### config.mk
export PLATFORM = asap7
export DESIGN_NAME = timer_irq_source
export DESIGN_NICKNAME = d
export VERILOG_FILES = /design/src/rtl/timer_irq_source.sv
export SDC_FILE = /design/constraint.sdc
export NUM_CORES = 1
export LEC_CHECK = 0
export BUFFER_PORTS_ARGS = -buffer_cell BUFx4_ASAP7_75t_R
export CORE_ASPECT_RATIO = 0.5
export CORE_MARGIN = 3
export CORE_UTILIZATION = 45
export CORNER = WC
export CTS_BUF_LIST = BUFx8_ASAP7_75t_R
export DETAILED_ROUTE_END_ITERATION = 6
export PLACE_DENSITY = 0.71
export SLEW_MARGIN = 20
export SYNTH_ARGS = -nofsm -noshare
export SYNTH_HDL_FRONTEND = slang
export SYNTH_SLANG_ARGS = --single-unit
### constraint.sdc
# times in ps, capacitances in fF
create_clock -name clk -period 380 [get_ports clk]
set_input_delay 57 -clock clk [delete_from_list [all_inputs] [get_ports clk]]
set_output_delay 57 -clock clk [all_outputs]
set_load 5 [all_outputs]
### src/rtl/timer_irq_source.sv
// timer_irq_source
//   Memory-mapped countdown timer that drives one CP0 HWInt bit. Software loads
//   PRESET, then sets CTRL.EN. The timer reloads COUNT from PRESET, counts down
//   to zero and raises a pending flag. The pending flag is gated by CTRL.IM to
//   form irq. MODE 01 auto-reloads. Any other MODE behaves as one-shot.
//
//   Register window (word address addr[1:0] == byte address bits [3:2]):
//     0 CTRL   : [0] EN, [2:1] MODE, [3] IM; upper bits read 0
//     1 PRESET : read/write
//     2 COUNT  : read-only
//     3 -      : reads 0, writes ignored
//
// Ports
//   clk    in   1   system clock, all state on posedge
//   reset  in   1   synchronous, active-high
//   addr   in  30   word address [31:2]; only the low two bits are decoded
//   we     in   1   write strobe (already qualified by bridge chip-select)
//   din    in  32   write data
//   dout   out 32   read data, combinational on addr
//   irq    out  1   level interrupt request = pending & IM
module timer_irq_source #(
  parameter int CNT_W = 32
) (
  input  logic        clk,
  input  logic        reset,
  input  logic [29:0] addr,
  input  logic        we,
  input  logic [31:0] din,
  output logic [31:0] dout,
  output logic        irq
);

  typedef enum logic [1:0] {
    ST_IDLE = 2'd0,
    ST_LOAD = 2'd1,
    ST_CNT  = 2'd2,
    ST_INT  = 2'd3
  } state_t;

  state_t           r_state;
  state_t           w_state_nxt;
  logic [3:0]       r_ctrl;
  logic [3:0]       w_ctrl_nxt;
  logic [CNT_W-1:0] r_preset;
  logic [CNT_W-1:0] w_preset_nxt;
  logic [CNT_W-1:0] r_count;
  logic [CNT_W-1:0] w_count_nxt;
  logic             r_pending;
  logic             w_pending_nxt;

  logic             w_en;
  logic             w_auto;
  logic [1:0]       w_sel;
  logic             w_addr_unused;

  assign w_en   = r_ctrl[0];
  assign w_auto = (r_ctrl[2:1] == 2'b01);
  assign w_sel  = addr[1:0];
  // Upper address bits are decoded by the bridge, not here.
  assign w_addr_unused = ^addr[29:2];

  // Next-state and register updates. The FSM looks only at the registered
  // CTRL/PRESET values; a bus write in the same edge is applied last so it
  // overrides anything the FSM would have done to CTRL or pending.
  always_comb begin
    w_state_nxt   = r_state;
    w_ctrl_nxt    = r_ctrl;
    w_preset_nxt  = r_preset;
    w_count_nxt   = r_count;
    w_pending_nxt = r_pending;

    case (r_state)
      ST_IDLE: begin
        if (w_en) begin
          w_state_nxt = ST_LOAD;
        end
      end
      ST_LOAD: begin
        w_count_nxt = r_preset;
        w_state_nxt = ST_CNT;
      end
      ST_CNT: begin
        if (!w_en) begin
          // Disable freezes COUNT; re-enable always reloads from PRESET.
          w_state_nxt = ST_IDLE;
        end else if (r_count > CNT_W'(1)) begin
          w_count_nxt = r_count - CNT_W'(1);
        end else begin
          // COUNT of 1 or 0 both expire here, so PRESET=0 behaves like 1.
          w_count_nxt   = '0;
          w_pending_nxt = 1'b1;
          w_state_nxt   = ST_INT;
        end
      end
      ST_INT: begin
        w_state_nxt = ST_IDLE;
        if (w_auto) begin
          w_pending_nxt = 1'b0;
        end else begin
          w_ctrl_nxt[0] = 1'b0;
        end
      end
      default: begin
        w_state_nxt = ST_IDLE;
      end
    endcase

    if (we) begin
      case (w_sel)
        2'd0: begin
          w_ctrl_nxt    = din[3:0];
          w_pending_nxt = 1'b0;
        end
        2'd1: begin
          w_preset_nxt  = din[CNT_W-1:0];
          w_pending_nxt = 1'b0;
        end
        default: begin
        end
      endcase
    end
  end

  always_ff @(posedge clk) begin
    if (reset) begin
      r_state   <= ST_IDLE;
      r_ctrl    <= '0;
      r_preset  <= '0;
      r_count   <= '0;
      r_pending <= 1'b0;
    end else begin
      r_state   <= w_state_nxt;
      r_ctrl    <= w_ctrl_nxt;
      r_preset  <= w_preset_nxt;
      r_count   <= w_count_nxt;
      r_pending <= w_pending_nxt;
    end
  end

  always_comb begin
    dout = '0;
    case (w_sel)
      2'd0:    dout = {28'd0, r_ctrl};
      2'd1:    dout = 32'(r_preset);
      2'd2:    dout = 32'(r_count);
      default: dout = '0;
    endcase
  end

  assign irq = r_pending & r_ctrl[3];

endmodule
==> results of run 1 <==
-- repair_timing --
action                     4_1_cts  5_1_grt
pin swaps                       12       20
setup buffers                    8        9
setup endpoints to repair       29       36
gates cloned                     2        0
gates resized for setup         14       11
-- state kept, by name (all words and copies together) (netlist names) --
name,flops
r_ctrl,4
r_pending,1
r_state,2
r_preset,32
r_count,32
-- path summary, 6_finish.rpt --
kind / start / to / slack (ps) / cells past startpoint
min reg2reg: r_pending / r_pending / 109 / 2
max: r_count[3] / r_count[29] / -14 / 6
min: din[24] / r_preset[24] / 41 / 2
max reg2reg: r_count[3] / r_count[29] / -14 / 6
-- layout by cell type, fill, tap and decap left out, types with 7 or more instances in the layout --
cell      instances
OAI21x1           9
BUFx4            67
BUFx3            13
OA211x2          42
NAND2x1          46
OA21x2           16
BUFx2            63
XOR2x2           12
AND4x1           13
AO221x1           9
AND5x2            8
INVx1            18
DFFHQNx1         71
AOI21x1          16
BUFx8            11
BUFx6f           16
AOI211x1         11
AO21x1           44
OAI22x1          32
AOI221x1          7
AND3x1           16
-- power by group through the flow --
stage	sequential [mW]	clock, mW	combinational, mW
floorplan	0.196	0	0.0949
global placement	0.196	0	0.117
detailed placement	0.196	0	0.118
CTS	0.190	0.140	0.123
global route	0.191	0.145	0.134
finish	0.190	0.139	0.129
-- cells by family after synthesis --
| group | count (synthesis) | synth area share (%) |
|---|---|---|
| AOI/OAI and AO/OA | 188 | 34.9 |
| and+or+nand+nor | 119 | 17.9 |
| buffers and inverters | 103 | 12.0 |
| DFF | 71 | 31.5 |
| xor gates and xnor gates | 15 | 3.66 |
-- area by class of cell --
| class | count | area, µm² |
|---|---|---|
| fill | 720 | 58.8 |
| sequential | 71 | 20.7 |
| timing repair buffer | 164 | 15.5 |
| inverter | 19 | 0.919 |
| clock inverter | 3 | 0.146 |
| clock buffer | 11 | 1.92 |
| multi-input combinational | 322 | 38.5 |
| tap | 60 | 1.75 |
-- stage by stage --
step	setup TNS [ps]	util [%]	setup WS [ps]	instances
after floorplan	-603	-	-43.6	496
after detailed placement	-198	53.9	-25.3	617
after global routing	-293	57.5	-22.8	650
after CTS	-64.7	56.4	-13.5	641
after global placement	-147	53.9	-20.3	617
final	-115	57.5	-13.7	650
-- routing by layer --
metal | vias up | part of all wire [%]
M1 | 1973 | -
M2 | 2728 | 42
M7 | - | 0
M6 | 0 | 0
M4 | 57 | 12
M3 | 334 | 43
M5 | 0 | 3.5
==> metrics.txt, run 1 <==
global placement routability congestion=0.541; Initial Utilization=47.6%; DR WL M4=192 µm; Crit-path slowest cell=DFFHQNx1; H-Tree Depth=3; vias=5092; Synth top area share=31.5%; Yosys warning total=1; largest net degree at the start of global routing=35; dominant cells by area after synthesis=DFFHQNx1 (31%), OA211x2 (7.5%), BUFx2 (7.2%), OAI22x1 (7.1%), NAND2x1 (6.3%); minimum clock period=394 ps; RSZ-0062 raised after global routing=true; first-pass GRT wire length=2450 µm; cell count after synthesis=496; Worst EP arrival=463 ps; GR Util M2=13.9%; P_int=0.333 mW; DR DRC count=0; placed cell area=74.6 µm²; clk sinks=71; die width=23.1 µm; setup ws final=-13.7 ps; leading area contributor after synthesis=DFFHQNx1; ys async rst share=0%; worst vdd ir=2.06 mV; GRT Max-Usage Layer=M2; sequential element share of the synthesized area=31.5%; flops & latches, synth=71; Pleak=1200 nW; clock latency on the worst-skew pair=77 ps; most frequent cell after synthesis=DFFHQNx1; Final Max Tran Viols=0; core box area=138 µm²; clock group share of total power=30.4%; Fin. Hold Viols=0; Post-synth top flop=DFFHQNx1; Cell Pwr Density=5760 nW/µm²; failing checks=setup timing; CTS Buf Count=9; CTS Root Cell=BUFx8; M2 wire length=668 µm; port buffer count=69; vias in the first global route=4546; Net Count, Synth=561; final WL=1600 µm; die height=14.5 µm; dpl hpwl=1190 µm; period utilisation layout=104%; critical path, cell by cell=AND4x2 > BUFx6f > AND4x2 > AND5x2 > XNOR2x2 > AO21x1; Setup violations, final=20; I/O pin cnt=98; worst-path fanout max=5; total track usage=5.66%; grt ovf=0; CP most frequent cell=AND4x2; Worst Hold Class=in2reg; crit-path max cell delay=83 ps; post-route cell area=79.5 µm²; DRT Pass-1 Iters=4; WL/cell=2.46 µm; TritonCTS clock tree=done; mean post-synth cell area=0.133 µm²; Top delay family on crit path=simple AND/OR/NAND/NOR gates; Worst EP required=449 ps; hold_buf cts=0; CP Capture Type=flip-flop; antenna viol nets, final=0; Via density=7.83; most common library cells after synthesis=DFFHQNx1 (71), BUFx2 (65), NAND2x1 (47), AO21x1 (45), OA211x2 (42); Buf/Inv on CP=1; Pwr Total=0.458 mW; std cell rows=30; Switch Pwr=0.124 mW; max_slew headroom=56.7%; CTS max path bufs=2; die footprint=336 µm²; Unique masters post-synth=36; worst slew pin tran=139 ps; Max Cap Viol=0; grt M4 use=2.45%; Layout area overhead=20.9%; clock skew=4.91 ps; grt M3 use=9.70%; Clock transition at path regs=24 ps; share of cells above drive strength 1=47.5%; M3 routed WL=682 µm; Iteration-0 DRC Markers=120; sequential fraction of design power=41.5%; Comb power frac=28.1%; critical path class=reg2reg; Inserted Diodes=0; synthesized area=65.7 µm²; WHS=40.9 ps; Startpoint Class=flip-flop; Sw Ratio=27.0%; status=finished, violations left; post-layout net count=652; f_max=2540 MHz
Power figures use the tool's default switching activity.
==> run 2, diff against run 1 <==
Settings changed: CTS_BUF_LIST BUFx8_ASAP7_75t_R to BUFx16f_ASAP7_75t_R.
==> run 2 against run 1 <==
Net effect: the flow still finishes with violations (setup timing); fmax up 0.13%; die area unchanged; count of clock-buffer cells in the layout decreased by 2; flip-flop and latch count unchanged; worst setup slack improved by 0.50 ps; critical path depth unchanged; sequential power is essentially flat.
==> metrics.txt, run 2 (same netlist as run 1, synthesis figures left out) <==
clock skew=4.55 ps (-0.361 ps); period utilisation layout=103% (-0.13 points); fill count=705 (-2.1%); Comb power frac=24.5% (-3.6 points); Inserted Diodes=0 (unchanged); DRT Pass-1 Iters=4 (unchanged); Iteration-0 DRC Markers=132 (+10%); worst-path fanout max=5 (unchanged); vias in the first global route=4579 (+0.73%); Multi-input gate area=38.5 µm² (-0.15%); leading cell types in the layout, fill and taps excluded=DFFHQNx1 (71), BUFx4 (69), BUFx2 (60); Hold Path End=r_preset[4]; RSZ-0062 raised after global routing=true; reg2reg path depth=6 (unchanged); die height=14.5 µm (unchanged); Setup violations, final=22 (+10%); CP most frequent cell=AND4x2; post-route cell area=80.1 µm² (+0.75%); Final Max Tran Viols=0 (unchanged); RR Endpoint=r_count[29]; first-pass GRT wire length=2460 µm (+0.49%); CTS Root Cell=BUFx16f; critical path, cell by cell=AND4x2 > BUFx6f > AND4x2 > AND5x2 > XNOR2x2 > AO21x1; CP Capture Type=flip-flop; setup ws final=-13.2 ps (+0.501 ps); reg2reg setup slack=-13 ps (about the same); port buffer count=69 (unchanged); setup TNS=-137 ps (-22.0 ps); Reg area=20.7 µm² (unchanged); Worst EP required=436 ps (-13 ps); Fin. Hold Viols=0 (unchanged); RR Startpoint=r_count[3]; worst slew pin tran=135 ps (-3.32 ps); hold_buf cts=0 (unchanged); Startpoint Class=flip-flop; TritonCTS clock tree=done; failing checks=setup timing; share of cells above drive strength 1=47.0% (-0.45 points); H-Tree Depth=3 (unchanged); sequential fraction of design power=36.8% (-4.7 points); largest net degree at the start of global routing=35 (unchanged); clk sinks=71 (unchanged); Worst Hold Class=in2reg; Cell Pwr Density=6510 nW/µm² (+13%); minimum clock period=393 ps (-0.501 ps); Top delay family on crit path=simple AND/OR/NAND/NOR gates; Via density=7.82 (-0.19%); core box area=138 µm² (unchanged); clock group share of total power=38.7% (+8.3 points); WHS=54.6 ps (+13.7 ps); Layout area overhead=21.8%; Switch Pwr=0.135 mW (+9.1%); DR DRC count=0 (unchanged); std cell rows=30 (unchanged); crit-path max cell delay=80 ps (-3 ps); post-layout net count=647 (-0.77%); Buf/Inv on CP=1 (unchanged); CTS Buf Count=9 (unchanged); dpl hpwl=1190 µm (unchanged); CTS max path bufs=2 (unchanged); die footprint=336 µm² (unchanged); Worst EP arrival=449 ps (-14 ps); Pleak=1220 nW (+1.5%); clock latency on the worst-skew pair=65 ps (-12 ps); total track usage=5.68% (+0.018 points); f_max=2540 MHz (+0.13%); fin util=57.9% (+0.43 points); antenna viol nets, final=0 (unchanged); critical path class=reg2reg; die width=23.1 µm (unchanged); most common cell after layout, fill and taps aside=DFFHQNx1; Crit-path slowest cell=DFFHQNx1; Largest regs=r_count (32), r_preset (32), r_ctrl (4); Pwr Total=0.521 mW (+14%); final WL=1600 µm (-0.19%); WL/cell=2.48 µm (+0.59%); vias=5043 (-0.96%); max_slew headroom=57.8% (+1.0 points); worst vdd ir=2.97 mV (+44%); Sw Ratio=25.9% (-1.1 points); HP Start=din[4]; Clock transition at path regs=15 ps (-9 ps); Initial Utilization=47.6% (unchanged); grt ovf=0 (unchanged); P_int=0.385 mW (+16%); global placement routability congestion=0.541 (unchanged); worst hold path depth=2 (unchanged); placed cell area=74.6 µm² (unchanged); status=finished, violations left; Max Cap Viol=0 (unchanged); I/O pin cnt=98 (unchanged)
-- run 2: final cells by class --
cell class / count / area share (%)
Inverter: 19 / 1.15
Timing Repair Buffer: 159 / 18.8
Sequential cell: 71 / 25.9
Multi-Input combinational cell: 322 / 48.1
Clock buffer: 9 / 3.61
Tap cell: 60 / 2.19
Clock inverter: 5 / 0.328
-- run 2: power by group through the flow --
stage | Sequential (mW) | Clock, mW | Combinational, mW
floorplan | 0.196 | 0 | 0.0949
detailed placement | 0.196 | 0 | 0.118
global placement | 0.196 | 0 | 0.117
CTS | 0.192 | 0.202 | 0.123
finish | 0.192 | 0.202 | 0.127
global route | 0.192 | 0.209 | 0.132
-- run 2: stage by stage --
stage / instances / setup WS [ps]
after detailed placement: 617 / -25.3
after floorplan: 496 / -43.6
after global routing: 645 / -24.4
after global placement: 617 / -20.3
final: 645 / -13.2
after CTS: 641 / -13.7
-- run 2: repair_timing --
item,4_1_cts,5_1_grt
gates cloned,2,0
setup buffers,8,4
pin swaps,11,26
resized for setup,13,7
endpoints found under the setup margin,28,32
-- run 2: worst max path at each step --
| stage | start | end | slack [ps] | cells past startpoint |
|---|---|---|---|---|
| finish | r_count[3] | r_count[29] | -13 | 6 |
| global route | r_count[3] | r_count[31] | -24 | 7 |
| CTS | r_count[3] | r_count[29] | -14 | 6 |
| detailed placement | r_count[3] | r_count[29] | -25 | 6 |
| global placement | r_count[5] | r_count[29] | -20 | 6 |
| floorplan | r_count[3] | r_count[0] | -44 | 7 |
-- run 2: routing by layer --
metal  GRT usage, %  part of all wire (%)  up-vias  wire (µm)
M7                0                     0        -          0
M4             2.55                    13       55        203
M2             13.9                    41     2684        658
M5             1.47                   3.4        2         54
M6                0                 0.063        0          1
M1                -                     -     1963          -
M3             9.73                    43      339        679
==> run 3, diff against run 2 <==
Settings changed: ABC_AREA set to 1.
==> run 3 against run 2 <==
Net effect: routed wire length rose by 8.8%; sequential share of layout area fell by 2.0 points; via count rose by 12%; worst setup slack got worse by 3.0 ps; the run still ends with setup timing unresolved; critical path depth rose by 3.
==> metrics.txt, run 3 <==
Iteration-0 DRC Markers=108 (-18%); synthesized area=68.7 µm² (+4.6%); first-pass GRT wire length=2650 µm (+7.9%); Via density=7.30 (-6.7%); Inserted Diodes=0 (unchanged); minimum clock period=396 ps (+2.99 ps); die footprint=346 µm² (+3.0%); worst slew pin tran=171 ps (+35.9 ps); Worst Setup EP=r_count[2]; Top delay family on crit path=simple AND/OR/NAND/NOR gates; worst-path fanout max=5 (unchanged); CP most frequent cell=AOI21x1; critical path class=reg2reg; DRT Pass-1 Iters=4 (unchanged); RR Startpoint=r_count[0]; dpl hpwl=1290 µm (+8.8%); most common cell after layout, fill and taps aside=INVx1; ys async rst share=0% (unchanged); Final Max Tran Viols=0 (unchanged); RSZ-0062 raised after global routing=true; hold_buf cts=0 (unchanged); Synth top area share=30.1% (-1.4 points); Max Cap Viol=0 (unchanged); mean post-synth cell area=0.115 µm² (-13%); dominant cells by area after synthesis=DFFHQNx1 (30%), AO21x1 (7.8%), BUFx2 (7.3%), NAND2x1 (7.1%), AOI21x1 (6.3%); CTS Buf Count=9 (unchanged); max_slew headroom=46.6% (-11 points); setup TNS=-381 ps (-243 ps); leading cell types in the layout, fill and taps excluded=INVx1 (78), DFFHQNx1 (71), BUFx4 (64); clock latency on the worst-skew pair=67 ps (+2 ps); fin util=59.5% (+1.6 points); vias=5627 (+12%); core box area=146 µm² (+5.6%); WHS=40.2 ps (-14.5 ps); post-layout net count=769 (+19%); TritonCTS clock tree=done; clk sinks=71 (unchanged); most frequent cell after synthesis=INVx1; reg2reg setup slack=-16 ps (-3 ps); Pleak=1300 nW (+6.8%); DP Worst Slack=-15.6 ps (+9.71 ps); share of cells above drive strength 1=40.3% (-6.7 points); die width=23.5 µm (+1.7%); CTS Root Cell=BUFx16f; Fin. Hold Viols=0 (unchanged); CTS max path bufs=2 (unchanged); reg2reg path depth=9 (+3); total track usage=5.98% (+0.30 points); sequential element share of the synthesized area=30.1% (-1.4 points); setup ws final=-16.2 ps (-2.99 ps); clock skew=6.98 ps (+2.43 ps); Crit-path slowest cell=DFFHQNx1; placed cell area=79.7 µm² (+6.9%); Worst Hold Class=in2reg; grt ovf=0 (unchanged); port buffer count=69 (unchanged); crit-path max cell delay=95 ps (+16 ps); flops & latches, synth=71 (unchanged); std cell rows=31 (+3.3%); CP Depth=9 (+3); Post-synth top flop=DFFHQNx1; f_max=2520 MHz (-0.75%); Worst EP arrival=440 ps (-10 ps); failing checks=setup timing; Cell Pwr Density=7290 nW/µm² (+12%); status=finished, violations left; vias in the first global route=5170 (+13%); Startpoint Class=flip-flop; Yosys warning total=1 (unchanged); Layout area overhead=26.3%; I/O pin cnt=98 (unchanged); leading area contributor after synthesis=DFFHQNx1; Buf/Inv on CP=2 (+1); crit path launch=r_count[0]; Worst EP required=423 ps (-13 ps); post-route cell area=86.8 µm² (+8.5%); critical path, cell by cell=NAND2x2 > NOR2x2 > NAND2x2 > AOI21x1 > AOI21x1 > BUFx3 > BUFx6f > OAI21x1 > AOI21x1; most common library cells after synthesis=INVx1 (83), DFFHQNx1 (71), BUFx2 (69), AO21x1 (61), NAND2x1 (56); worst vdd ir=3.89 mV (+31%); antenna viol nets, final=0 (unchanged); largest net degree at the start of global routing=35 (unchanged); Setup violations, final=33 (+50%); DR DRC count=0 (unchanged); WL/cell=2.25 µm (-9.0%); final WL=1740 µm (+8.8%); cell count after synthesis=597 (+20%); Unique masters post-synth=24 (-33%); Largest regs=r_count (32), r_preset (32), r_ctrl (4); CP Capture Type=flip-flop; period utilisation layout=104% (+0.79 points); Clock transition at path regs=17 ps (+2 ps); die height=14.7 µm (+1.3%); global placement routability congestion=0.561 (+3.7%); Net Count, Synth=662 (+18%); H-Tree Depth=3 (unchanged); RR Endpoint=r_count[2]; Initial Utilization=47.1% (-0.47 points)
## run 3: cell count changes after synthesis, moves of 9 or more
cell / before / now
AND4x1: 14 / 3
AO21x1: 45 / 61
AO22x1: 0 / 28
AOI211x1: 11 / 0
AOI21x1: 16 / 37
INVx1: 17 / 83
NAND2x1: 47 / 56
NOR2x1: 4 / 39
OAI22x1: 32 / 0
OR4x1: 1 / 32
## run 3: cell type report
type                    instances  area [µm²]
fillers                       756        59.2
multi-input cells             371        40.0
flip-flops and latches         71        20.7
repair buffers                168        16.2
clock buffers                  13        4.17
inverters                      83        3.70
well taps                      62        1.81
clock inverters                 3       0.233
## run 3: stage by stage
| stage | cells | power (mW) |
|---|---|---|
| finish | 771 | 0.633 |
| global route | 771 | 0.649 |
| CTS | 771 | 0.632 |
| detailed placement | 744 | 0.358 |
| global placement | 744 | 0.356 |
| floorplan | 597 | 0.317 |
## run 3: power breakdown
| group | internal [mW] | switching [mW] | leakage, nW | total (mW) |
|---|---|---|---|---|
| clock | 0.185 | 0.0839 | 95.5 | 0.269 |
| combinational | 0.0822 | 0.0887 | 1020 | 0.172 |
| sequential | 0.187 | 0.00506 | 186 | 0.192 |
## run 3: worst register-to-register path: cells and delay by family, from the launching register on
kind | cells | stage delay [ps]
buf+inv | 2 | 74
compound gates | 4 | 99
simple gates | 3 | 105
flops | 1 | 95
## run 3: what timing repair did
action / in CTS / in global routing
setup endpoints to repair: 31 / 40
cloned: 3 / 0
gates resized for setup: 32 / 18
pin swaps: 17 / 22
setup buffers: 8 / 1
endpoints found under the hold margin: 0 / 0
## run 3: worst min path at each step
stage | endpoint | startpoint | slack (ps) | depth (start not counted)
2_1_floorplan | r_ctrl[1] | din[1] | 74 | 1
3_3_place_gp | r_count[4] | r_preset[4] | 100 | 2
3_5_place_dp | r_count[5] | r_preset[5] | 101 | 2
4_1_cts | r_ctrl[1] | din[1] | 39 | 2
5_1_grt | r_ctrl[1] | din[1] | 38 | 2
6_report | r_ctrl[1] | din[1] | 40 | 2
## run 3: kinds of logic after synthesis
logic type             synth area share [%]
XOR/XNOR                               3.73
AO/OA/AOI/OAI                          30.2
AND/OR/NAND/NOR                        22.7
buffers and inverters                  13.2
flip-flops                             30.1
## run 3: routing by layer
metal	share of wire, %	vias to the layer above	GRT usage [%]	routed length (µm)
M7	0	-	0	0
M1	-	2200	-	-
M3	46	300	11.5	805
M6	0	0	0	0
M5	5.0	0	1.97	87
M4	9.8	61	2.01	170
M2	39	3066	13.5	675
